<file path="src/rtl/mc_ctrl_if.sv">
// mc_ctrl_if: control/status bundle between the multi-cycle sequencer and its datapath/memory.
// master = sequencer side (mc_ctrl), slave = datapath/memory side.
interface mc_ctrl_if #(
    parameter int DATA_WIDTH = 32
);
    logic [DATA_WIDTH-1:0] instr;
    logic                  EQ;
    logic                  mem_ready;
    logic                  mem_req;
    logic                  MemWrite;
    logic                  AdrSrc;
    logic                  IRWrite;
    logic                  PCWrite;
    logic                  RegWrite;
    logic [1:0]            ALUSrcA;
    logic [1:0]            ALUSrcB;
    logic [2:0]            ALUctrl;
    logic [1:0]            ResultSrc;
    logic [1:0]            ImmSrc;
    logic [3:0]            state;

    modport master (
        input  instr, EQ, mem_ready,
        output mem_req, MemWrite, AdrSrc, IRWrite, PCWrite, RegWrite,
               ALUSrcA, ALUSrcB, ALUctrl, ResultSrc, ImmSrc, state
    );

    modport slave (
        output instr, EQ, mem_ready,
        input  mem_req, MemWrite, AdrSrc, IRWrite, PCWrite, RegWrite,
               ALUSrcA, ALUSrcB, ALUctrl, ResultSrc, ImmSrc, state
    );
endinterface

</file>
<file path="src/rtl/mc_ctrl.sv">
// mc_ctrl: multi-cycle control sequencer for the RV32I-subset datapath (shared ALU and memory port).
// Optional: define ILLEGAL_TRAP_EN to park illegal instructions in HALT instead of retiring them as NOPs.
module mc_ctrl #(
    parameter int DATA_WIDTH = 32
) (
    input  logic          clk,
    input  logic          rst,
    mc_ctrl_if.master     bus
);
    localparam logic [3:0] S_FETCH    = 4'd0;
    localparam logic [3:0] S_DECODE   = 4'd1;
    localparam logic [3:0] S_MEMADR   = 4'd2;
    localparam logic [3:0] S_MEMREAD  = 4'd3;
    localparam logic [3:0] S_MEMWB    = 4'd4;
    localparam logic [3:0] S_MEMWRITE = 4'd5;
    localparam logic [3:0] S_EXECR    = 4'd6;
    localparam logic [3:0] S_EXECI    = 4'd7;
    localparam logic [3:0] S_ALUWB    = 4'd8;
    localparam logic [3:0] S_BRANCH   = 4'd9;
    localparam logic [3:0] S_JAL      = 4'd10;
    localparam logic [3:0] S_HALT     = 4'd11;

    localparam logic [6:0] OP_LOAD  = 7'b0000011;
    localparam logic [6:0] OP_STORE = 7'b0100011;
    localparam logic [6:0] OP_R     = 7'b0110011;
    localparam logic [6:0] OP_I     = 7'b0010011;
    localparam logic [6:0] OP_BR    = 7'b1100011;
    localparam logic [6:0] OP_JAL   = 7'b1101111;

    localparam logic [2:0] ALU_ADD = 3'b000;
    localparam logic [2:0] ALU_SUB = 3'b001;
    localparam logic [2:0] ALU_AND = 3'b010;
    localparam logic [2:0] ALU_OR  = 3'b011;
    localparam logic [2:0] ALU_SLT = 3'b101;

    logic [3:0]            r_state;
    logic [3:0]            w_next;
    logic [DATA_WIDTH-1:0] w_instr;
    logic [6:0]            w_opcode;
    logic [2:0]            w_funct3;
    logic [6:0]            w_funct7;
    logic                  w_f3Alu;
    logic                  w_legal;
    logic                  w_unused;
    logic [2:0]            w_execOp;

    logic       w_memReq, w_memWrite, w_adrSrc, w_irWrite, w_pcWrite, w_regWrite;
    logic [1:0] w_aluSrcA, w_aluSrcB, w_resultSrc, w_immSrc;
    logic [2:0] w_aluCtrl;

    assign w_instr  = bus.instr;
    assign w_opcode = w_instr[6:0];
    assign w_funct3 = w_instr[14:12];
    assign w_funct7 = w_instr[31:25];
    assign w_unused = ^w_instr;
    assign w_f3Alu  = (w_funct3 == 3'b000) || (w_funct3 == 3'b010) ||
                      (w_funct3 == 3'b110) || (w_funct3 == 3'b111);

    // Legality is resolved once in DECODE so later states can trust the fields.
    always_comb begin
        w_legal = 1'b0;
        case (w_opcode)
            OP_LOAD, OP_STORE: w_legal = (w_funct3 == 3'b010);
            OP_R:   w_legal = w_f3Alu && ((w_funct7 == 7'b0000000) || (w_funct7 == 7'b0100000));
            OP_I:   w_legal = w_f3Alu;
            OP_BR:  w_legal = (w_funct3[2:1] == 2'b00);
            OP_JAL: w_legal = 1'b1;
            default: w_legal = 1'b0;
        endcase
    end

    always_comb begin
        w_execOp = ALU_ADD;
        case (w_funct3)
            3'b000:  w_execOp = ((r_state == S_EXECR) && w_instr[30]) ? ALU_SUB : ALU_ADD;
            3'b010:  w_execOp = ALU_SLT;
            3'b110:  w_execOp = ALU_OR;
            3'b111:  w_execOp = ALU_AND;
            default: w_execOp = ALU_ADD;
        endcase
    end

    always_ff @(posedge clk or posedge rst) begin
        if (rst) begin
            r_state <= S_FETCH;
        end else begin
            r_state <= w_next;
        end
    end

    always_comb begin
        w_next      = r_state;
        w_memReq    = 1'b0;
        w_memWrite  = 1'b0;
        w_adrSrc    = 1'b0;
        w_irWrite   = 1'b0;
        w_pcWrite   = 1'b0;
        w_regWrite  = 1'b0;
        w_aluSrcA   = 2'b00;
        w_aluSrcB   = 2'b00;
        w_aluCtrl   = ALU_ADD;
        w_resultSrc = 2'b00;
        w_immSrc    = 2'b00;
        case (r_state)
            S_FETCH: begin
                w_memReq = 1'b1;
                if (bus.mem_ready) begin
                    w_irWrite   = 1'b1;
                    w_pcWrite   = 1'b1;
                    w_aluSrcB   = 2'b10;
                    w_resultSrc = 2'b10;
                    w_next      = S_DECODE;
                end
            end
            S_DECODE: begin
                w_aluSrcA = 2'b01;
                w_aluSrcB = 2'b01;
                w_immSrc  = (w_opcode == OP_JAL) ? 2'b11 : 2'b10;
                if (!w_legal) begin
`ifdef ILLEGAL_TRAP_EN
                    w_next = S_HALT;
`else
                    w_next = S_FETCH;
`endif
                end else begin
                    case (w_opcode)
                        OP_LOAD, OP_STORE: w_next = S_MEMADR;
                        OP_R:    w_next = S_EXECR;
                        OP_I:    w_next = S_EXECI;
                        OP_BR:   w_next = S_BRANCH;
                        default: w_next = S_JAL;
                    endcase
                end
            end
            S_MEMADR: begin
                w_aluSrcA = 2'b10;
                w_aluSrcB = 2'b01;
                w_immSrc  = w_opcode[5] ? 2'b01 : 2'b00;
                w_next    = w_opcode[5] ? S_MEMWRITE : S_MEMREAD;
            end
            S_MEMREAD: begin
                w_memReq = 1'b1;
                w_adrSrc = 1'b1;
                if (bus.mem_ready) w_next = S_MEMWB;
            end
            S_MEMWB: begin
                w_resultSrc = 2'b01;
                w_regWrite  = 1'b1;
                w_next      = S_FETCH;
            end
            S_MEMWRITE: begin
                w_memReq   = 1'b1;
                w_adrSrc   = 1'b1;
                w_memWrite = 1'b1;
                if (bus.mem_ready) w_next = S_FETCH;
            end
            S_EXECR, S_EXECI: begin
                w_aluSrcA = 2'b10;
                w_aluSrcB = (r_state == S_EXECI) ? 2'b01 : 2'b00;
                w_aluCtrl = w_execOp;
                w_next    = S_ALUWB;
            end
            S_ALUWB: begin
                w_regWrite = 1'b1;
                w_next     = S_FETCH;
            end
            S_BRANCH: begin
                w_aluSrcA = 2'b10;
                w_aluCtrl = ALU_SUB;
                w_pcWrite = w_funct3[0] ? ~bus.EQ : bus.EQ;
                w_next    = S_FETCH;
            end
            S_JAL: begin
                w_pcWrite = 1'b1;
                w_aluSrcA = 2'b01;
                w_aluSrcB = 2'b10;
                w_next    = S_ALUWB;
            end
            S_HALT: w_next = S_HALT;
            default: w_next = S_FETCH;
        endcase

        // Reset wins over everything so an abandoned instruction cannot write.
        if (rst) begin
            w_memReq    = 1'b0;
            w_memWrite  = 1'b0;
            w_adrSrc    = 1'b0;
            w_irWrite   = 1'b0;
            w_pcWrite   = 1'b0;
            w_regWrite  = 1'b0;
            w_aluSrcA   = 2'b00;
            w_aluSrcB   = 2'b00;
            w_aluCtrl   = ALU_ADD;
            w_resultSrc = 2'b00;
            w_immSrc    = 2'b00;
        end
    end

    assign bus.mem_req   = w_memReq;
    assign bus.MemWrite  = w_memWrite;
    assign bus.AdrSrc    = w_adrSrc;
    assign bus.IRWrite   = w_irWrite;
    assign bus.PCWrite   = w_pcWrite;
    assign bus.RegWrite  = w_regWrite;
    assign bus.ALUSrcA   = w_aluSrcA;
    assign bus.ALUSrcB   = w_aluSrcB;
    assign bus.ALUctrl   = w_aluCtrl;
    assign bus.ResultSrc = w_resultSrc;
    assign bus.ImmSrc    = w_immSrc;
    assign bus.state     = r_state;
endmodule

</file>
<file path="src/flat_wrapper.sv">
// flat-port wrapper written by rule: the top's interface ports become plain ports
module mc_ctrl_flat 
#(
    parameter int DATA_WIDTH = 32
)
  (clk, rst, bus_instr, bus_EQ, bus_mem_ready, bus_mem_req, bus_MemWrite, bus_AdrSrc, bus_IRWrite, bus_PCWrite, bus_RegWrite, bus_ALUSrcA, bus_ALUSrcB, bus_ALUctrl, bus_ResultSrc, bus_ImmSrc, bus_state);
  mc_ctrl_if #(.DATA_WIDTH(DATA_WIDTH)) bus_i ();
  input  logic clk;
  input  logic rst;
  input wire logic [$bits(bus_i.instr)-1:0] bus_instr;
  input wire logic [$bits(bus_i.EQ)-1:0] bus_EQ;
  input wire logic [$bits(bus_i.mem_ready)-1:0] bus_mem_ready;
  output wire logic [$bits(bus_i.mem_req)-1:0] bus_mem_req;
  output wire logic [$bits(bus_i.MemWrite)-1:0] bus_MemWrite;
  output wire logic [$bits(bus_i.AdrSrc)-1:0] bus_AdrSrc;
  output wire logic [$bits(bus_i.IRWrite)-1:0] bus_IRWrite;
  output wire logic [$bits(bus_i.PCWrite)-1:0] bus_PCWrite;
  output wire logic [$bits(bus_i.RegWrite)-1:0] bus_RegWrite;
  output wire logic [$bits(bus_i.ALUSrcA)-1:0] bus_ALUSrcA;
  output wire logic [$bits(bus_i.ALUSrcB)-1:0] bus_ALUSrcB;
  output wire logic [$bits(bus_i.ALUctrl)-1:0] bus_ALUctrl;
  output wire logic [$bits(bus_i.ResultSrc)-1:0] bus_ResultSrc;
  output wire logic [$bits(bus_i.ImmSrc)-1:0] bus_ImmSrc;
  output wire logic [$bits(bus_i.state)-1:0] bus_state;
  assign bus_i.instr = bus_instr;
  assign bus_i.EQ = bus_EQ;
  assign bus_i.mem_ready = bus_mem_ready;
  assign bus_mem_req = bus_i.mem_req;
  assign bus_MemWrite = bus_i.MemWrite;
  assign bus_AdrSrc = bus_i.AdrSrc;
  assign bus_IRWrite = bus_i.IRWrite;
  assign bus_PCWrite = bus_i.PCWrite;
  assign bus_RegWrite = bus_i.RegWrite;
  assign bus_ALUSrcA = bus_i.ALUSrcA;
  assign bus_ALUSrcB = bus_i.ALUSrcB;
  assign bus_ALUctrl = bus_i.ALUctrl;
  assign bus_ResultSrc = bus_i.ResultSrc;
  assign bus_ImmSrc = bus_i.ImmSrc;
  assign bus_state = bus_i.state;
  mc_ctrl #(.DATA_WIDTH(DATA_WIDTH)) u_core (.clk(clk), .rst(rst), .bus(bus_i));
endmodule
</file>
<file path="config.mk">
export PLATFORM = asap7
export DESIGN_NAME = mc_ctrl_flat
export DESIGN_NICKNAME = d
export VERILOG_FILES = /design/src/rtl/mc_ctrl_if.sv /design/src/rtl/mc_ctrl.sv /design/src/flat_wrapper.sv
export SDC_FILE = /design/constraint.sdc
export NUM_CORES = 1
export LEC_CHECK = 0
export BUFFER_PORTS_ARGS = -buffer_cell BUFx4_ASAP7_75t_R
export CELL_PAD_IN_SITES_DETAIL_PLACEMENT = 2
export CELL_PAD_IN_SITES_GLOBAL_PLACEMENT = 2
export CORE_ASPECT_RATIO = 0.75
export CORE_MARGIN = 0.5
export CORE_UTILIZATION = 25
export CORNER = BC
export CTS_CLUSTER_SIZE = 28
export DETAILED_ROUTE_END_ITERATION = 7
export GPL_TIMING_DRIVEN = 0
export PLACE_DENSITY = 0.94
export SETUP_SLACK_MARGIN = 20.0
export SYNTH_ARGS = -nofsm -noshare
export SYNTH_HDL_FRONTEND = slang
export SYNTH_SLANG_ARGS = --single-unit
</file>
<file path="constraint.sdc">
# times in ps, capacitances in fF
create_clock -name clk -period 460 [get_ports clk]
set_clock_uncertainty 20 [all_clocks]
set_input_delay 46 -clock clk [delete_from_list [all_inputs] [get_ports clk]]
set_output_delay 46 -clock clk [all_outputs]
set_load 0.5 [all_outputs]
</file>
<file path="asap7_excerpts/config.mk">
# From asap7/config.mk (excerpt)
# A value set with ?= is a default, which the design's own settings replace.
export DONT_USE_CELLS          = *x1p*_ASAP7* *xp*_ASAP7*
export DONT_USE_CELLS          += SDF* ICG*
export PLACE_DENSITY ?= 0.60
export MIN_ROUTING_LAYER       ?= M2
export MIN_CLK_ROUTING_LAYER   ?= M4
export MAX_ROUTING_LAYER       ?= M7
</file>
<file path="asap7_excerpts/tech.lef">
# From asap7/lef/asap7_tech_1x_201209.lef (excerpt)
LAYER M2
  TYPE ROUTING ;
  DIRECTION HORIZONTAL ;
  WIDTH 0.018 ;
  PITCH 0.045 0.036 ;
END M2
LAYER M3
  TYPE ROUTING ;
  DIRECTION VERTICAL ;
  PITCH 0.036 ;
  WIDTH 0.018 ;
END M3
LAYER M4
  TYPE ROUTING ;
  DIRECTION HORIZONTAL ;
  PITCH 0.048 ;
  WIDTH 0.024 ;
END M4
LAYER M5
  TYPE ROUTING ;
  DIRECTION VERTICAL ;
  PITCH 0.048 ;
  WIDTH 0.024 ;
END M5
LAYER M6
  TYPE ROUTING ;
  DIRECTION HORIZONTAL ;
  PITCH 0.064 ;
  WIDTH 0.032 ;
END M6
LAYER M7
  TYPE ROUTING ;
  DIRECTION VERTICAL ;
  PITCH 0.064 ;
  WIDTH 0.032 ;
  TYPE ROUTING ;
  DIRECTION VERTICAL ;
END M7
# From asap7/lef/asap7sc7p5t_28_R_1x_220121a.lef (excerpt)
SITE asap7sc7p5t
  CLASS CORE ;
  SIZE 0.054 BY 0.270 ;
END asap7sc7p5t
</file>
<file path="asap7_excerpts/setRC.tcl">
# From asap7/setRC.tcl (excerpt)
# Resistance in kohm and capacitance in fF, per um of wire. Final timing uses extracted values instead.
set_layer_rc -layer M2 -resistance 4.62311E-02 -capacitance 1.84542E-01
set_layer_rc -layer M3 -resistance 3.63251E-02 -capacitance 1.53955E-01
set_layer_rc -layer M4 -resistance 2.03083E-02 -capacitance 1.89434E-01
set_layer_rc -layer M5 -resistance 1.93005E-02 -capacitance 1.71593E-01
set_layer_rc -layer M6 -resistance 1.18619E-02 -capacitance 1.76146E-01
set_layer_rc -layer M7 -resistance 1.25311E-02 -capacitance 1.47030E-01
set_wire_rc -signal -resistance 3.23151E-02 -capacitance 1.73323E-01
set_wire_rc -clock -resistance 5.13971E-02 -capacitance 1.44549E-01
</file>
<file path="asap7_excerpts/cells.lib">
/* An excerpt, not the whole library; the values are those that the flow read. It holds, for a
   selection of cell families, the type with the most instances after synthesis (run 1). Some cells
   of the worst setup path after synthesis (run 1) are included. Delay tables are given for some
   arcs of that path. The other tables are samples, cut to their first index points. All files have
   the units and conditions of the first. Other cells, attributes and tables are omitted. */
/* asap7/lib/NLDM/asap7sc7p5t_AO_RVT_FF_nldm_211120.lib.gz */
library (asap7sc7p5t_AO_RVT_FF_nldm_211120) {
  delay_model : table_lookup;
  capacitive_load_unit (1,ff);
  leakage_power_unit : "1pW";
  time_unit : "1ps";
  voltage_unit : "1V";
  input_threshold_pct_fall : 50;
  input_threshold_pct_rise : 50;
  nom_temperature : 0;
  nom_voltage : 0.77;
  output_threshold_pct_fall : 50;
  output_threshold_pct_rise : 50;
  slew_lower_threshold_pct_fall : 10;
  slew_lower_threshold_pct_rise : 10;
  slew_upper_threshold_pct_fall : 90;
  slew_upper_threshold_pct_rise : 90;
  operating_conditions (PVT_0P77V_0C) {
    process : 1;
    temperature : 0;
    voltage : 0.77;
  }
  power_lut_template (power_template_7x7_x1) {
    variable_1 : input_transition_time;
    variable_2 : total_output_net_capacitance;
  }
  cell (AO21x1_ASAP7_75t_R) {
    area : 0.08748;
    leakage_power () {
      value : 82.0151;
    }
    pin (Y) {
      direction : output;
      function : "(A1 * A2) + (B)";
      internal_power () {
        related_pin : "B";
        when : "(!A1 * !A2)";
        rise_power (power_template_7x7_x1) {
          index_1 ("5, 10");
          index_2 ("0.72, 1.44, 2.88");
          values ( \
            "0.124563, 0.130423, 0.135505", \
            "0.118582, 0.123404, 0.128664" \
          );
        }
      }
    }
    pin (A1) {
      direction : input;
      capacitance : 0.620008;
    }
    pin (A2) {
      direction : input;
      capacitance : 0.634173;
    }
    pin (B) {
      direction : input;
      capacitance : 0.634463;
    }
  }
}
/* asap7/lib/NLDM/asap7sc7p5t_INVBUF_RVT_FF_nldm_220122.lib.gz */
library (asap7sc7p5t_INVBUF_RVT_FF_nldm_211120) {
  lu_table_template (delay_template_7x7_x1) {
    variable_1 : input_net_transition;
    variable_2 : total_output_net_capacitance;
  }
  cell (BUFx2_ASAP7_75t_R) {
    area : 0.0729;
    pin (Y) {
      direction : output;
      function : "A";
      timing () {
        related_pin : "A";
        timing_sense : positive_unate;
        timing_type : combinational;
        cell_rise (delay_template_7x7_x1) {
          index_1 ("5, 10, 20, 40, 80, 160, 320");
          index_2 ("1.44, 2.88, 5.76, 11.52, 23.04, 46.08, 92.16");
          values ( \
            "12.833, 15.1458, 19.2469, 27.0069, 42.2618, 72.6543, 133.354", \
            "14.375, 16.6819, 20.7855, 28.5441, 43.7948, 74.1835, 134.892", \
            "17.1077, 19.4002, 23.4934, 31.2509, 46.5124, 76.8973, 137.61", \
            "20.8177, 23.184, 27.2907, 35.1222, 50.3904, 80.7705, 141.482", \
            "25.6039, 28.1015, 32.3042, 40.0777, 55.4388, 85.8452, 146.558", \
            "31.6728, 34.398, 38.8072, 46.5747, 61.8341, 92.0182, 152.527", \
            "38.4882, 41.6179, 46.4592, 54.3858, 69.8277, 100.137, 160.306" \
          );
        }
      }
    }
    pin (A) {
      direction : input;
      capacitance : 0.577042;
    }
  }
  cell (INVx1_ASAP7_75t_R) {
    area : 0.04374;
    leakage_power () {
      value : 32.6162;
    }
    pin (Y) {
      direction : output;
      function : "!A";
    }
    pin (A) {
      direction : input;
      capacitance : 0.683716;
    }
  }
}
/* asap7/lib/NLDM/asap7sc7p5t_SIMPLE_RVT_FF_nldm_211120.lib.gz */
library (asap7sc7p5t_SIMPLE_RVT_FF_nldm_250407) {
  lu_table_template (delay_template_7x7) {
    variable_1 : input_net_transition;
    variable_2 : total_output_net_capacitance;
  }
  power_lut_template (power_template_7x7) {
    variable_1 : input_transition_time;
    variable_2 : total_output_net_capacitance;
  }
  cell (AND3x1_ASAP7_75t_R) {
    area : 0.08748;
    cell_leakage_power : 64.4823;
    leakage_power () {
      value : 64.4823;
    }
    pin (Y) {
      direction : output;
      function : "(A * B * C)";
      internal_power () {
        related_pin : "C";
        rise_power (power_template_7x7) {
          index_1 ("5, 10, 20");
          index_2 ("0.72, 1.44");
          values ( \
            "0.362125, 0.371959", \
            "0.351447, 0.361175", \
            "0.34154, 0.347904" \
          );
        }
      }
    }
    pin (A) {
      direction : input;
      capacitance : 0.653322;
    }
    pin (B) {
      direction : input;
      capacitance : 0.612447;
    }
    pin (C) {
      direction : input;
      capacitance : 0.645417;
    }
  }
  cell (OR4x1_ASAP7_75t_R) {
    area : 0.10206;
    pin (Y) {
      direction : output;
      function : "(A) + (B) + (C) + (D)";
      timing () {
        related_pin : "C";
        timing_sense : positive_unate;
        timing_type : combinational;
        cell_fall (delay_template_7x7) {
          index_1 ("5, 10, 20, 40, 80, 160, 320");
          index_2 ("0.72, 1.44, 2.88, 5.76, 11.52, 23.04, 46.08");
          values ( \
            "25.011, 27.8934, 32.5978, 40.5182, 54.6336, 81.568, 134.871", \
            "25.9044, 28.7735, 33.4832, 41.4054, 55.5268, 82.4623, 135.765", \
            "27.6714, 30.5369, 35.2469, 43.1719, 57.2928, 84.2386, 137.544", \
            "30.6466, 33.6204, 38.3894, 46.3987, 60.5524, 87.5018, 140.802", \
            "35.292, 38.3431, 43.2666, 51.441, 65.8672, 92.9728, 146.29", \
            "43.4682, 46.7068, 51.8352, 60.2463, 74.8031, 102.075, 155.58", \
            "58.0273, 61.5575, 67.1063, 75.9418, 90.8791, 118.162, 171.656" \
          );
        }
      }
    }
    pin (A) {
      direction : input;
      capacitance : 0.65693;
    }
    pin (B) {
      direction : input;
      capacitance : 0.613645;
    }
    pin (C) {
      direction : input;
      capacitance : 0.612334;
    }
    pin (D) {
      direction : input;
      capacitance : 0.630443;
    }
  }
}
/* asap7/lib/NLDM/asap7sc7p5t_SEQ_RVT_FF_nldm_220123.lib */
library (asap7sc7p5t_SEQ_RVT_FF_nldm_220123) {
  lu_table_template (delay_template_7x7) {
    variable_1 : input_net_transition;
    variable_2 : total_output_net_capacitance;
  }
  cell (DFFASRHQNx1_ASAP7_75t_R) {
    area : 0.37908;
    pin (QN) {
      direction : output;
      function : "IQN";
      timing () {
        related_pin : "CLK";
        timing_sense : non_unate;
        timing_type : rising_edge;
        cell_rise (delay_template_7x7) {
          index_1 ("5, 10, 20, 40, 80, 160, 320");
          index_2 ("0.72, 1.44, 2.88, 5.76, 11.52, 23.04, 46.08");
          values ( \
            "36.9439, 40.4758, 46.3054, 55.9834, 72.4464, 103.23, 163.707", \
            "38.459, 42.001, 47.8334, 57.5094, 74.0094, 104.727, 165.441", \
            "41.1668, 44.7092, 50.5411, 60.2201, 76.7139, 107.432, 168.159", \
            "45.1073, 48.6359, 54.4694, 64.1477, 80.6348, 111.372, 172.001", \
            "50.24, 53.786, 59.6159, 69.2883, 85.7843, 116.456, 177.253", \
            "56.9003, 60.432, 66.263, 75.9417, 92.3965, 123.158, 183.723", \
            "64.9872, 68.507, 74.3301, 83.9773, 100.474, 131.281, 191.669" \
          );
        }
      }
    }
    pin (CLK) {
      direction : input;
      capacitance : 0.503152;
    }
    pin (D) {
      direction : input;
      capacitance : 0.623429;
    }
    pin (RESETN) {
      direction : input;
      capacitance : 0.802909;
    }
    pin (SETN) {
      direction : input;
      capacitance : 1.16446;
    }
    ff (IQN,IQNN) {
      clear : "!SETN";
      clocked_on : "CLK";
      next_state : "!D";
      preset : "!RESETN";
    }
  }
}
</file>
; Word level (Yosys, flattened, before mapping)
; Index checks and enable logic that the tools add are counted.
[op_classes]
muxes = 38
eq_ne = 24
bitwise_logic = 1
reduce_logical = 20
[op_table]
columns = op, n
row1 = one-hot mux 4 bit (7 select lines), 1
row2 = == test 7 x 6 -> 1 bit (second input constant), 3
row3 = two-way mux 1 bit, 17
row4 = == test 4 x 3 -> 1 bit (second input constant), 4
row5 = == test 4 bit (second input constant), 4
row6 = two-way mux 4 bit, 4
row7 = one-hot mux 4 bit (4 select lines), 1
row8 = == test 7 bit (second input constant), 2
row9 = one-hot mux 2 bit (2 select lines), 3
row10 = one-hot mux 3 bit (4 select lines), 1
row11 = OR reduction 2 bit, 6
row12 = two-way mux 2 bit, 5
row13 = == test 4 x 2 -> 1 bit (second input constant), 2
row14 = one-hot mux 2 bit (4 select lines), 1
row15 = == test 7 x 2 -> 1 bit (second input constant), 1
row16 = == test 7 x 5 -> 1 bit (second input constant), 1
row17 = logical NOT 7 bit, 1
row18 = == test 3 bit (second input constant), 2
row19 = two-way mux 3 bit, 2
row20 = != test 2 bit (second input constant), 3
row21 = one-hot mux 3 bit (2 select lines), 1
row22 = OR reduction 3 bit, 2
row23 = one-hot mux 1 bit (5 select lines), 1
row24 = == test 4 x 1 -> 1 bit (second input constant), 1
row25 = other kinds (10), 14
[totals]
reg_bits = 4
out_inout_bits = 21

; Logic depth before layout (Yosys ltp)
; Gate-level depths: netlist (run 1).
[depth]
ltp_word = 8
mapped_depth = 6
mapped_depth_nobuf = 5

; Worst setup path before layout (run 1)
; Ideal clock, no wire load.
[synth_path]
kind = register -> output
from = register u_core.r_state[2] (netlist: u_core.bus.state[2])
to = output bus_ALUctrl[0]
stages_incl_launch_ff = 6
path_slack_ps = 253.6
arrival_time_ps = 140.4
path_cell_list = DFFASRHQNx1 BUFx2 INVx1 OR4x1 OA21x2 NOR2x1
[synth_via]
elab_chain_len = 6
elab_cells_between_ends = 9
[synth_rtl]
columns = element, line
row1 = from (decl), mc_ctrl.sv:36  ; logic [3:0] r_state;
row2 = from (signal assigned), mc_ctrl.sv:87  ; r_state <= w_next;
row3 = == test 4 x 3 -> 1 bit, "mc_ctrl.sv:75, mc_ctrl.sv:104"
row4 = logical AND 1 bit, mc_ctrl.sv:75  ; 3'b000: w_execOp = ((r_state == S_EXECR) && w_instr[30]) ? ALU_SUB : ALU_ADD;
row5 = two-way mux 1 bit, mc_ctrl.sv:75
row6 = one-hot mux 3 bit (4 select lines), mc_ctrl.sv:74  ; case (w_funct3)
row7 = one-hot mux 3 bit (2 select lines) (*), mc_ctrl.sv:104  ; case (r_state)
row8 = two-way mux 3 bit (*), mc_ctrl.sv:184  ; if (rst) begin
row9 = to (decl), flat_wrapper.sv:21  ; output wire logic [$bits(bus_i.ALUctrl)-1:0] bus_ALUctrl;
; Every way passes the cells marked *; elsewhere a longest branch is shown, timed or not.

; Worst setup path in the final report (run 1)
[layout_path]
from = register u_core.r_state[2] (netlist: u_core.bus.state[2])
to = output bus_ALUctrl[2]
[layout_via]
elab_chain_len = 4
elab_cells_between_ends = 6
[layout_rtl]
columns = element, line
row1 = == test 4 x 3 -> 1 bit, mc_ctrl.sv:104
row2 = OR reduction 2 bit, --
row3 = one-hot mux 3 bit (2 select lines) (*), mc_ctrl.sv:104
row4 = two-way mux 3 bit (*), mc_ctrl.sv:184
; Marked as above.

; Use of the excerpt's cells after synthesis (run 1)
[synth_cell_usage]
columns = cell, n, total_area_um2
row1 = AND3x1, 13, 1.137
row2 = INVx1, 11, 0.481
row3 = AO21x1, 9, 0.787
row4 = BUFx2, 6, 0.437
row5 = DFFASRHQNx1, 4, 1.516
row6 = OR4x1, 3, 0.306
row7 = types not in the excerpt (22), 63, 6.546
row8 = total, 109, 11.212

; Slew, load and delay along the worst setup path after synthesis (run 1)
; Ideal clock, no wire load.
[synth_path_start]
kind = register -> output
launch_clk_at_ps = 0.0
[synth_arcs]
columns = cell, arc, edge_in_out, input_slew_ps, fanout, load_fF, arc_delay_ps, out_arrival_ps
row1 = DFFASRHQNx1, CLK to QN, rise to rise, 0.0, 5, 3.50, 46.8, 46.8
row2 = BUFx2, A to Y, rise to rise, 30.9, 10, 7.11, 27.4, 74.2
row3 = INVx1, A to Y, rise to fall, 24.4, 4, 2.27, 13.4, 87.6
row4 = OR4x1, C to Y, fall to fall, 16.6, 2, 1.87, 31.3, 119.0
row5 = OA21x2, B to Y, fall to fall, 15.9, 1, 1.10, 15.4, 134.4
row6 = NOR2x1, B to Y, fall to rise, 7.3, 1, 0.50, 6.0, 140.4
[synth_path_end]
arrival_time_ps = 140.4
t_required_ps = 394.0
path_slack_ps = 253.6

==> flow_summary.yaml, run 1 <==
run_status:
  outcome: "finished clean"
sta:
  final_min_period_over_clock_period_pct: 57.4
  setup-violations-final: 0
  setup_tns_ps: 0
  fin_crit_ps: 264
  final_hold_viol_count: 0
  rsz0062_at_grt: "false"
  worst-slew-pin-transition_ps: 67.3
  max-slew-margin-rel_pct: 79.0
  whs_ps: 22.8
  fmax_mhz: 3790
  final_max_slew_viol_count: 0
placement:
  port_buffers: 41
  detailed_place.area_um2: 16.8
  place_congestion: 0.516
  detailedPlacementHpwl_um: 309
synthesis:
  synth.top_cell.area_share_pct: 13.5
  synth.ff_latch_count: 4
  synth_area_per_cell_um2: 0.103
  cell_area_after_technology_mapping_um2: 11.2
  syn_warnings: 1
  synth.lib_cells_used.distinct: 28
  synth_most_common_cell: "AND3x1_ASAP7_75t_R"
  ys_async_sr_fraction_pct: 100
  synth_top_cell_by_area: "DFFASRHQNx1_ASAP7_75t_R"
  synthFlopType: "DFFASRHQNx1_ASAP7_75t_R"
  netlist_top_cells_area: "DFFASRHQNx1_ASAP7_75t_R, AND4x1_ASAP7_75t_R, AND3x1_ASAP7_75t_R"
  synth.yosys.seq_area_share_pct: 13.5
  synthesis.instances: 109
  synth_common_cells: "AND3x1_ASAP7_75t_R, AND2x2_ASAP7_75t_R, AND4x1_ASAP7_75t_R"
clocking:
  clkLatencyLatePin_ps: 25
  cts_repair_resize_count: 0
  cts.hold.buffers_added: 0
  cts_tree: "built"
  cts_buffer_depth: 2
  clk_root_buffer_cell: "BUFx2_ASAP7_75t_R"
  cts_inserted_buffers: 3
  cts_max_level: 1
  path_clk_slew_ps: 7
  numClockSinks: 4
  post-cts-setup-buffer-count: 0
pwr:
  pwr_density_cell_nw_per_um2: 11700
  power.static_leakage_nw: 11.3
  ir_drop_v: 0.00190
  power.total_mw: 0.198
grt:
  grt_max_degree: 13
  via_count_of_the_first_global_routing_pass: 1249
  grt_usage_pct: 7.83
  global_route.overflow_total: 0
  grt_first_pass_wirelength_um: 587
floorplan:
  fp.coreArea_um2: 43.5
  start_util_pct: 25.8
  fp.dieW_um: 8.73
  design.die.area_um2: 59.4
  pin_count: 57
  fp.dieH_um: 6.80
  fp-row-count: 21
critical_path:
  largest_fanout_on_the_critical_path: 10
  worstSetupEndpointType: "output pin"
  arrival_time_at_the_worst_endpoint_ps: 198
  start_kind: "register"
  worstSetupPathType: "register to output pin"
  timing.critical_path.required_ps: 394
  regToRegSetupSlack_ps: 248
cells_and_area:
  synthToLayoutAreaGrowth_pct: 51.4
  diodes: 0
  n_fill_cell: 307
  final_area_um2: 17.0
  final_core_utilization_pct: 39.0
  largest_reg_flops: 4
  proportion_of_layout_cells_with_a_drive_suffix_above_1_pct: 50.6
  nNetsFinal: 194
drt:
  wl_per_cell_um: 1.83
  detailroute.via_count: 1233
  routed_wire_length_um: 362
  wirelength_m2_um: 154
  firstDrtPassIters: 4
  drt-initial-drc-count: 31
  post_detailed_route_drc_marker_count: 0
  drt.antenna.violating_nets: 0
  detailroute.wirelength.m4_um: 25
  vias_per_cell: 6.23
  length_of_routed_m3_wiring_um: 176
hold_path:
  min_path_type: "input port to asynchronous set/reset pin"
job:
  maxCapViolCount: 0
final cells by class:
| class | count | area (um2) | share of cell area [%] |
|---|---|---|---|
| Tie cell | 4 | 0.175 | 1.03 |
| Clock buffer | 3 | 0.219 | 1.29 |
| Buffer | 7 | 0.583 | 3.44 |
| Multi-Input combinational cell | 85 | 8.53 | 50.3 |
| Sequential cell | 4 | 1.52 | 8.93 |
| Tap cell | 42 | 1.22 | 7.22 |
| Timing Repair Buffer | 41 | 4.18 | 24.7 |
| Inverter | 12 | 0.539 | 3.18 |
cells by family (layout without fill, tap and decap cells):
family	Yosys count	after routing	synth area share [%]
flip-flops	4	4	13.5
XOR/XNOR	4	4	5.72
AND/OR/NAND/NOR	58	58	48.8
other	1	4	0.390
buffers and inverters	19	63	10.0
AO/OA/AOI/OAI	23	23	21.6
report_power, final:
part	switching (mW)	internal [mW]	total [mW]
logic	0.0666	0.0921	0.159
clock network	0.00512	0.00858	0.0137
registers	0.00842	0.0176	0.0260
worst max-delay path, stage by stage, from the launching register on:
cell and delay [ps]:
DFFASRHQNx1_ASAP7_75t_R 52, BUFx2_ASAP7_75t_R 31, INVx1_ASAP7_75t_R 18, AND3x1_ASAP7_75t_R 29, AND4x1_ASAP7_75t_R 24, BUFx4_ASAP7_75t_R 18
path summary, 6_finish.rpt:
check	start	end	cells past startpoint
max	u_core.bus.state[2]	bus_ALUctrl[2]	5
min	rst	u_core.bus.state[0]	2
max reg2reg	u_core.bus.state[0]	u_core.bus.state[1]	5
min reg2reg	u_core.bus.state[1]	u_core.bus.state[3]	2
max in group asynchronous	rst	u_core.bus.state[2]	2
min in group clk	bus_instr[5]	u_core.bus.state[2]	4
per-stage QoR:
step | cells | setup WS, ps
2_1_floorplan | 112 | 254
3_5_place_dp | 195 | 214
4_1_cts | 198 | 196
5_1_grt | 198 | 189
3_3_place_gp | 195 | 217
6_report | 198 | 196
metal layers:
layer | track usage, % | share of wire [%]
M5 | 0.707 | 1.4
M7 | 0 | 0
M3 | 17.5 | 49
M2 | 16.7 | 43
M6 | 0 | 0
M4 | 2.69 | 6.9
cells in the final DEF, fill, tap and decap left out:
master                    n
TIEHIx1_ASAP7_75t_R       4
OA211x2_ASAP7_75t_R       3
BUFx2_ASAP7_75t_R         9
AO21x1_ASAP7_75t_R        9
OR2x2_ASAP7_75t_R         1
AND3x2_ASAP7_75t_R        2
NAND2x1_ASAP7_75t_R       1
AOI21x1_ASAP7_75t_R       1
INVx1_ASAP7_75t_R        11
AND2x4_ASAP7_75t_R        1
NOR2x1_ASAP7_75t_R        7
XNOR2x2_ASAP7_75t_R       1
AND3x1_ASAP7_75t_R       13
XOR2x2_ASAP7_75t_R        3
INVx2_ASAP7_75t_R         1
OR5x1_ASAP7_75t_R         2
AO221x1_ASAP7_75t_R       1
OR4x1_ASAP7_75t_R         3
AO32x1_ASAP7_75t_R        2
AND2x2_ASAP7_75t_R       12
AND5x1_ASAP7_75t_R        1
OR3x1_ASAP7_75t_R         3
OA21x2_ASAP7_75t_R        4
BUFx4_ASAP7_75t_R        41
AO22x1_ASAP7_75t_R        2
OAI21x1_ASAP7_75t_R       1
DFFASRHQNx1_ASAP7_75t_R   4
BUFx6f_ASAP7_75t_R        1
AND4x1_ASAP7_75t_R       12
Power figures use the tool's default switching activity.
==> run 2: changes to the inputs <==
- ABC_AREA: default -> 1
- CORE_UTILIZATION: 25 -> 23
- PLACE_DENSITY: 0.94 -> 0.88
- clock period: 460 -> 245 ps (I/O delays scaled with it)
==> flow_summary.yaml, run 2 <==
run_status:
  outcome: "finished clean"
clocking:
  clk_root_buffer_cell: "BUFx2_ASAP7_75t_R"
  cts_max_level: 1
  cts_inserted_buffers: 3
  clkLatencyLatePin_ps: 25
  cts_buffer_depth: 2
  cts_tree: "built"
  path_clk_slew_ps: 8
  numClockSinks: 4
synthesis:
  synth_common_cells: "NOR2x1_ASAP7_75t_R, INVx1_ASAP7_75t_R, AND2x2_ASAP7_75t_R, AND3x1_ASAP7_75t_R, AO21x1_ASAP7_75t_R"
  syn_warnings: 1
  synth.lib_cells_used.distinct: 26
  ys_async_sr_fraction_pct: 100
  synth.yosys.seq_area_share_pct: 13.4
  synth_most_common_cell: "NOR2x1_ASAP7_75t_R"
  synthFlopType: "DFFASRHQNx1_ASAP7_75t_R"
  netlist_top_cells_area: "DFFASRHQNx1_ASAP7_75t_R, NOR2x1_ASAP7_75t_R, AOI21x1_ASAP7_75t_R"
  synth_top_cell_by_area: "DFFASRHQNx1_ASAP7_75t_R"
  synth.ff_latch_count: 4
  synth_area_per_cell_um2: 0.105
  synth.top_cell.area_share_pct: 13.4
  synthesis.instances: 108
  cell_area_after_technology_mapping_um2: 11.3
placement:
  place.detailed.instances: 196
  port_buffers: 41
  place_congestion: 0.504
  detailedPlacementHpwl_um: 270
hold_path:
  min_path_type: "input port to asynchronous set/reset pin"
critical_path:
  largest_fanout_on_the_critical_path: 5
  worstSetupEndpointType: "output pin"
  worst_path_max_delay_cell: "DFFASRHQNx1_ASAP7_75t_R"
  worstSetupPathType: "register to output pin"
  timing.critical_path.cells: "BUFx3, INVx3, OR4x2, NAND2x1, AND2x2, BUFx4"
  rr_startpoint: "u_core.bus.state[3]"
  timing.critical_path.required_ps: 201
  start_kind: "register"
  arrival_time_at_the_worst_endpoint_ps: 181
  critPathLaunch: "u_core.bus.state[2]"
  largest_incremental_delay_on_the_critical_path_ps: 43
floorplan:
  design.die.area_um2: 64.5
  fp.dieH_um: 7.08
  fp.dieW_um: 9.11
  pin_count: 57
  fp-row-count: 22
  fp.coreArea_um2: 47.8
  start_util_pct: 23.7
drt:
  detailroute.via_count: 1187
  drt.antenna.violating_nets: 0
  vias_per_cell: 5.55
  wl_per_cell_um: 1.64
  firstDrtPassIters: 2
  drt-initial-drc-count: 11
  post_detailed_route_drc_marker_count: 0
  routed_wire_length_um: 350
pwr:
  power.total_mw: 0.458
  pwr_density_cell_nw_per_um2: 23700
  ir_drop_v: 0.00576
  power.static_leakage_nw: 13.2
grt:
  grt_first_pass_wirelength_um: 557
  grt_usage_pct: 6.83
  global_route.peak_usage_layer: "M3"
  via_count_of_the_first_global_routing_pass: 1287
  grtUsagem2_pct: 14.3
  use_m3_pct: 14.9
  global_route_m4_utilization_pct: 2.06
  grt_max_degree: 14
  global_route.overflow_total: 0
sta:
  fin_crit_ps: 225
  setup_tns_ps: 0
  worst-slew-pin-transition_ps: 42.1
  max-slew-margin-rel_pct: 86.8
  rsz0062_at_grt: "true"
  fmax_mhz: 4440
  final_hold_viol_count: 0
  setup-violations-final: 0
  final_max_slew_viol_count: 0
  final_min_period_over_clock_period_pct: 91.9
job:
  maxCapViolCount: 0
cells_and_area:
  nNetsFinal: 208
  instances_no_fill: 214
  layout.cells.most_common: "BUFx4_ASAP7_75t_R"
  proportion_of_layout_cells_with_a_drive_suffix_above_1_pct: 56.5
  diodes: 0
  synthToLayoutAreaGrowth_pct: 70.4
  final_cell_mix: "BUFx4_ASAP7_75t_R, BUFx3_ASAP7_75t_R, NOR2x1_ASAP7_75t_R"
  largest_reg_flops: 4
run 2: path summary, 6_finish.rpt:
path	end	slack (ps)	cells past startpoint
setup / recovery	bus_AdrSrc	20	6
hold / removal	u_core.bus.state[2]	17	3
setup reg to reg	u_core.bus.state[1]	39	8
hold reg to reg	u_core.bus.state[1]	46	4
max in group asynchronous	u_core.bus.state[0]	172	3
min in group clk	u_core.bus.state[0]	17	4
run 2: cell families (layout without fill, tap and decap cells):
| group | after synthesis | count (layout) | share of synthesized area, % |
|---|---|---|---|
| other | 1 | 4 | 0.386 |
| xor gates and xnor gates | 1 | 1 | 1.41 |
| DFF | 4 | 4 | 13.4 |
| buffers and inverters | 19 | 78 | 10.7 |
| and+or+nand+nor | 53 | 53 | 46.0 |
| AOI/OAI and AO/OA | 30 | 30 | 28.1 |
run 2: timing repair:
item	in CTS	in global routing
setup buffers	7	8
hold buffers	0	0
endpoints found under the hold margin	0	0
endpoints found under the setup margin	5	6
pin swaps	5	8
resized for setup	14	10
run 2: power breakdown:
| part | leakage (nW) | internal, mW | switching (mW) |
|---|---|---|---|
| clock | 0.130 | 0.0161 | 0.00994 |
| combinational | 12.7 | 0.211 | 0.180 |
| sequential | 0.438 | 0.0353 | 0.00552 |
run 2: final cells by class:
class | count | area, um2
Buffer | 4 | 0.437
Fill cell | 330 | 28.5
Tap cell | 44 | 1.28
Sequential cell | 4 | 1.52
Tie cell | 4 | 0.175
Multi-Input combinational cell | 84 | 9.19
Inverter | 15 | 0.919
Timing Repair Buffer | 56 | 5.60
Clock buffer | 3 | 0.219
run 2: critical path: cells and delay by family (launching register included):
kind / cells / cell delay [ps]
and+or+nand+nor: 3 / 66
buffers and inverters: 3 / 44
DFF: 1 / 43
run 2: through the flow:
stage               instance area (um2)  hold WS [ps]  utilization [%]  worst slack, ps
global route                       19.3          17.6             40.5             15.3
CTS                                18.4          15.4             38.5             19.3
detailed placement                 16.9          43.1             35.4             25.3
finish                             19.3          16.7             40.5             19.8
floorplan                          11.5          19.2                -             53.5
global placement                   16.9          41.9             35.4             27.4
run 2: metal layers:
layer	wire, um	up-vias	share of wire (%)
M1	-	481	-
M2	131	625	37
M3	181	63	52
M4	26	18	7.4
M5	10	0	2.9
M6	0	0	0
M7	0	-	0
==> run 3: changes to the inputs <==
- RECOVER_POWER: default -> 25
==> flow_summary.yaml, run 3 (synthesized netlist as in run 2, its figures left out) <==
cells_and_area:
  largest_reg_flops: 4
  diodes: 0
  seqCellArea_um2: 1.52
  final_core_utilization_pct: 40.2
  layout.cells.most_common: "BUFx4_ASAP7_75t_R"
  nNetsFinal: 208
  n_fill_cell: 333
  multi_input_comb_area_um2: 9.19
  proportion_of_layout_cells_with_a_drive_suffix_above_1_pct: 56.5
  final_cell_mix: "BUFx4_ASAP7_75t_R, NOR2x1_ASAP7_75t_R, BUFx3_ASAP7_75t_R"
  final_area_um2: 19.2
  synthToLayoutAreaGrowth_pct: 69.5
floorplan:
  fp.dieH_um: 7.08
  design.die.area_um2: 64.5
  fp-row-count: 22
  pin_count: 57
  start_util_pct: 23.7
  fp.dieW_um: 9.11
  fp.coreArea_um2: 47.8
sta:
  fmax_mhz: 4350
  max-slew-margin-rel_pct: 86.8
  final_max_slew_viol_count: 0
  fin_crit_ps: 230
  setup-violations-final: 0
  final_min_period_over_clock_period_pct: 93.8
  rsz0062_at_grt: "true"
  whs_ps: 16.6
  worst-slew-pin-transition_ps: 42.1
  final_hold_viol_count: 0
  final.setup.worst_slack_ps: 15.2
  setup_tns_ps: 0
clocking:
  clkLatencyLatePin_ps: 25
  cts_tree: "built"
  clk_root_buffer_cell: "BUFx2_ASAP7_75t_R"
  numClockSinks: 4
  cts_buffer_depth: 2
  path_clk_slew_ps: 8
  cts.hold.buffers_added: 0
  cts_inserted_buffers: 3
  cts_max_level: 1
drt:
  routed_wire_length_um: 349
  firstDrtPassIters: 2
  wirelength_m2_um: 130
  drt-initial-drc-count: 11
  post_detailed_route_drc_marker_count: 0
  detailroute.via_count: 1190
  drt.antenna.violating_nets: 0
  wl_per_cell_um: 1.63
  length_of_routed_m3_wiring_um: 182
  vias_per_cell: 5.56
  detailroute.wirelength.m4_um: 26
placement:
  detailed_place.area_um2: 16.9
  preCtsSetupSlack_ps: 25.3
  place_congestion: 0.504
  detailedPlacementHpwl_um: 270
  port_buffers: 41
grt:
  grt_usage_pct: 6.83
  grt_first_pass_wirelength_um: 557
  grt_max_degree: 14
  use_m3_pct: 14.9
  global_route.overflow_total: 0
  via_count_of_the_first_global_routing_pass: 1287
  global_route.peak_usage_layer: "M3"
  grtUsagem2_pct: 14.3
  global_route_m4_utilization_pct: 2.06
critical_path:
  worstSetupEndpointType: "output pin"
  worstSetupPathType: "register to output pin"
  largest_fanout_on_the_critical_path: 7
  start_kind: "register"
  timing.critical_path.required_ps: 201
  arrival_time_at_the_worst_endpoint_ps: 185
  r2r_cells: 8
hold_path:
  min_path_type: "input port to asynchronous set/reset pin"
pwr:
  pwr_density_cell_nw_per_um2: 23600
  power.static_leakage_nw: 13.0
  ir_drop_v: 0.00553
job:
  maxCapViolCount: 0
run_status:
  outcome: "finished clean"
run 3: changes by cell type in the layout (fill, tap and decap cells not counted):
cell                change
BUFx6f_ASAP7_75t_R      -1
BUFx2_ASAP7_75t_R       +3
BUFx3_ASAP7_75t_R       -2
run 3: layout make-up:
cell class / count / share of cell area, %
timing repair buffer: 56 / 29.0
inverter: 15 / 4.78
sequential: 4 / 7.88
multi-input combinational: 84 / 47.8
clock buffer: 3 / 1.14
tie: 4 / 0.910
buffer: 4 / 1.90
tap: 44 / 6.67
run 3: worst max-delay path, stage by stage (launching register included):
cell                     delay [ps]
DFFASRHQNx1_ASAP7_75t_R          37
BUFx2_ASAP7_75t_R                28
INVx6_ASAP7_75t_R                11
OR4x2_ASAP7_75t_R                37
NAND2x1_ASAP7_75t_R              14
AND2x2_ASAP7_75t_R               16
BUFx4_ASAP7_75t_R                17
run 3: timing repair:
| item | CTS | global route |
|---|---|---|
| endpoints found under the setup margin | 5 | 6 |
| setup buffers | 7 | 8 |
| pin swaps | 5 | 8 |
| gates resized for setup | 14 | 10 |
run 3: metrics by stage:
stage | power [mW] | instances
4_1_cts | 0.414 | 206
3_3_place_gp | 0.327 | 196
3_5_place_dp | 0.331 | 196
5_1_grt | 0.470 | 214
2_1_floorplan | 0.241 | 111
6_report | 0.453 | 214
run 3: power breakdown:
group	switching, mW	internal [mW]
Clock	0.00994	0.0161
Combinational	0.180	0.207
Sequential	0.00477	0.0354
Total	0.195	0.258
run 3: worst paths after layout:
kind / startpoint / end / slack [ps]
setup / recovery: u_core.bus.state[1] / bus_AdrSrc / 15
hold / removal: rst / u_core.bus.state[2] / 17
setup reg to reg: u_core.bus.state[1] / u_core.bus.state[2] / 33
hold reg to reg: u_core.bus.state[2] / u_core.bus.state[2] / 51
max in group asynchronous: rst / u_core.bus.state[0] / 172
min in group clk: bus_mem_ready / u_core.bus.state[0] / 17
run 3: per-layer routing:
metal	share of wire [%]	vias to the layer above
M2	37	628
M7	0	-
M3	52	63
M1	-	481
M4	7.4	18
M6	0	0
M5	2.9	0
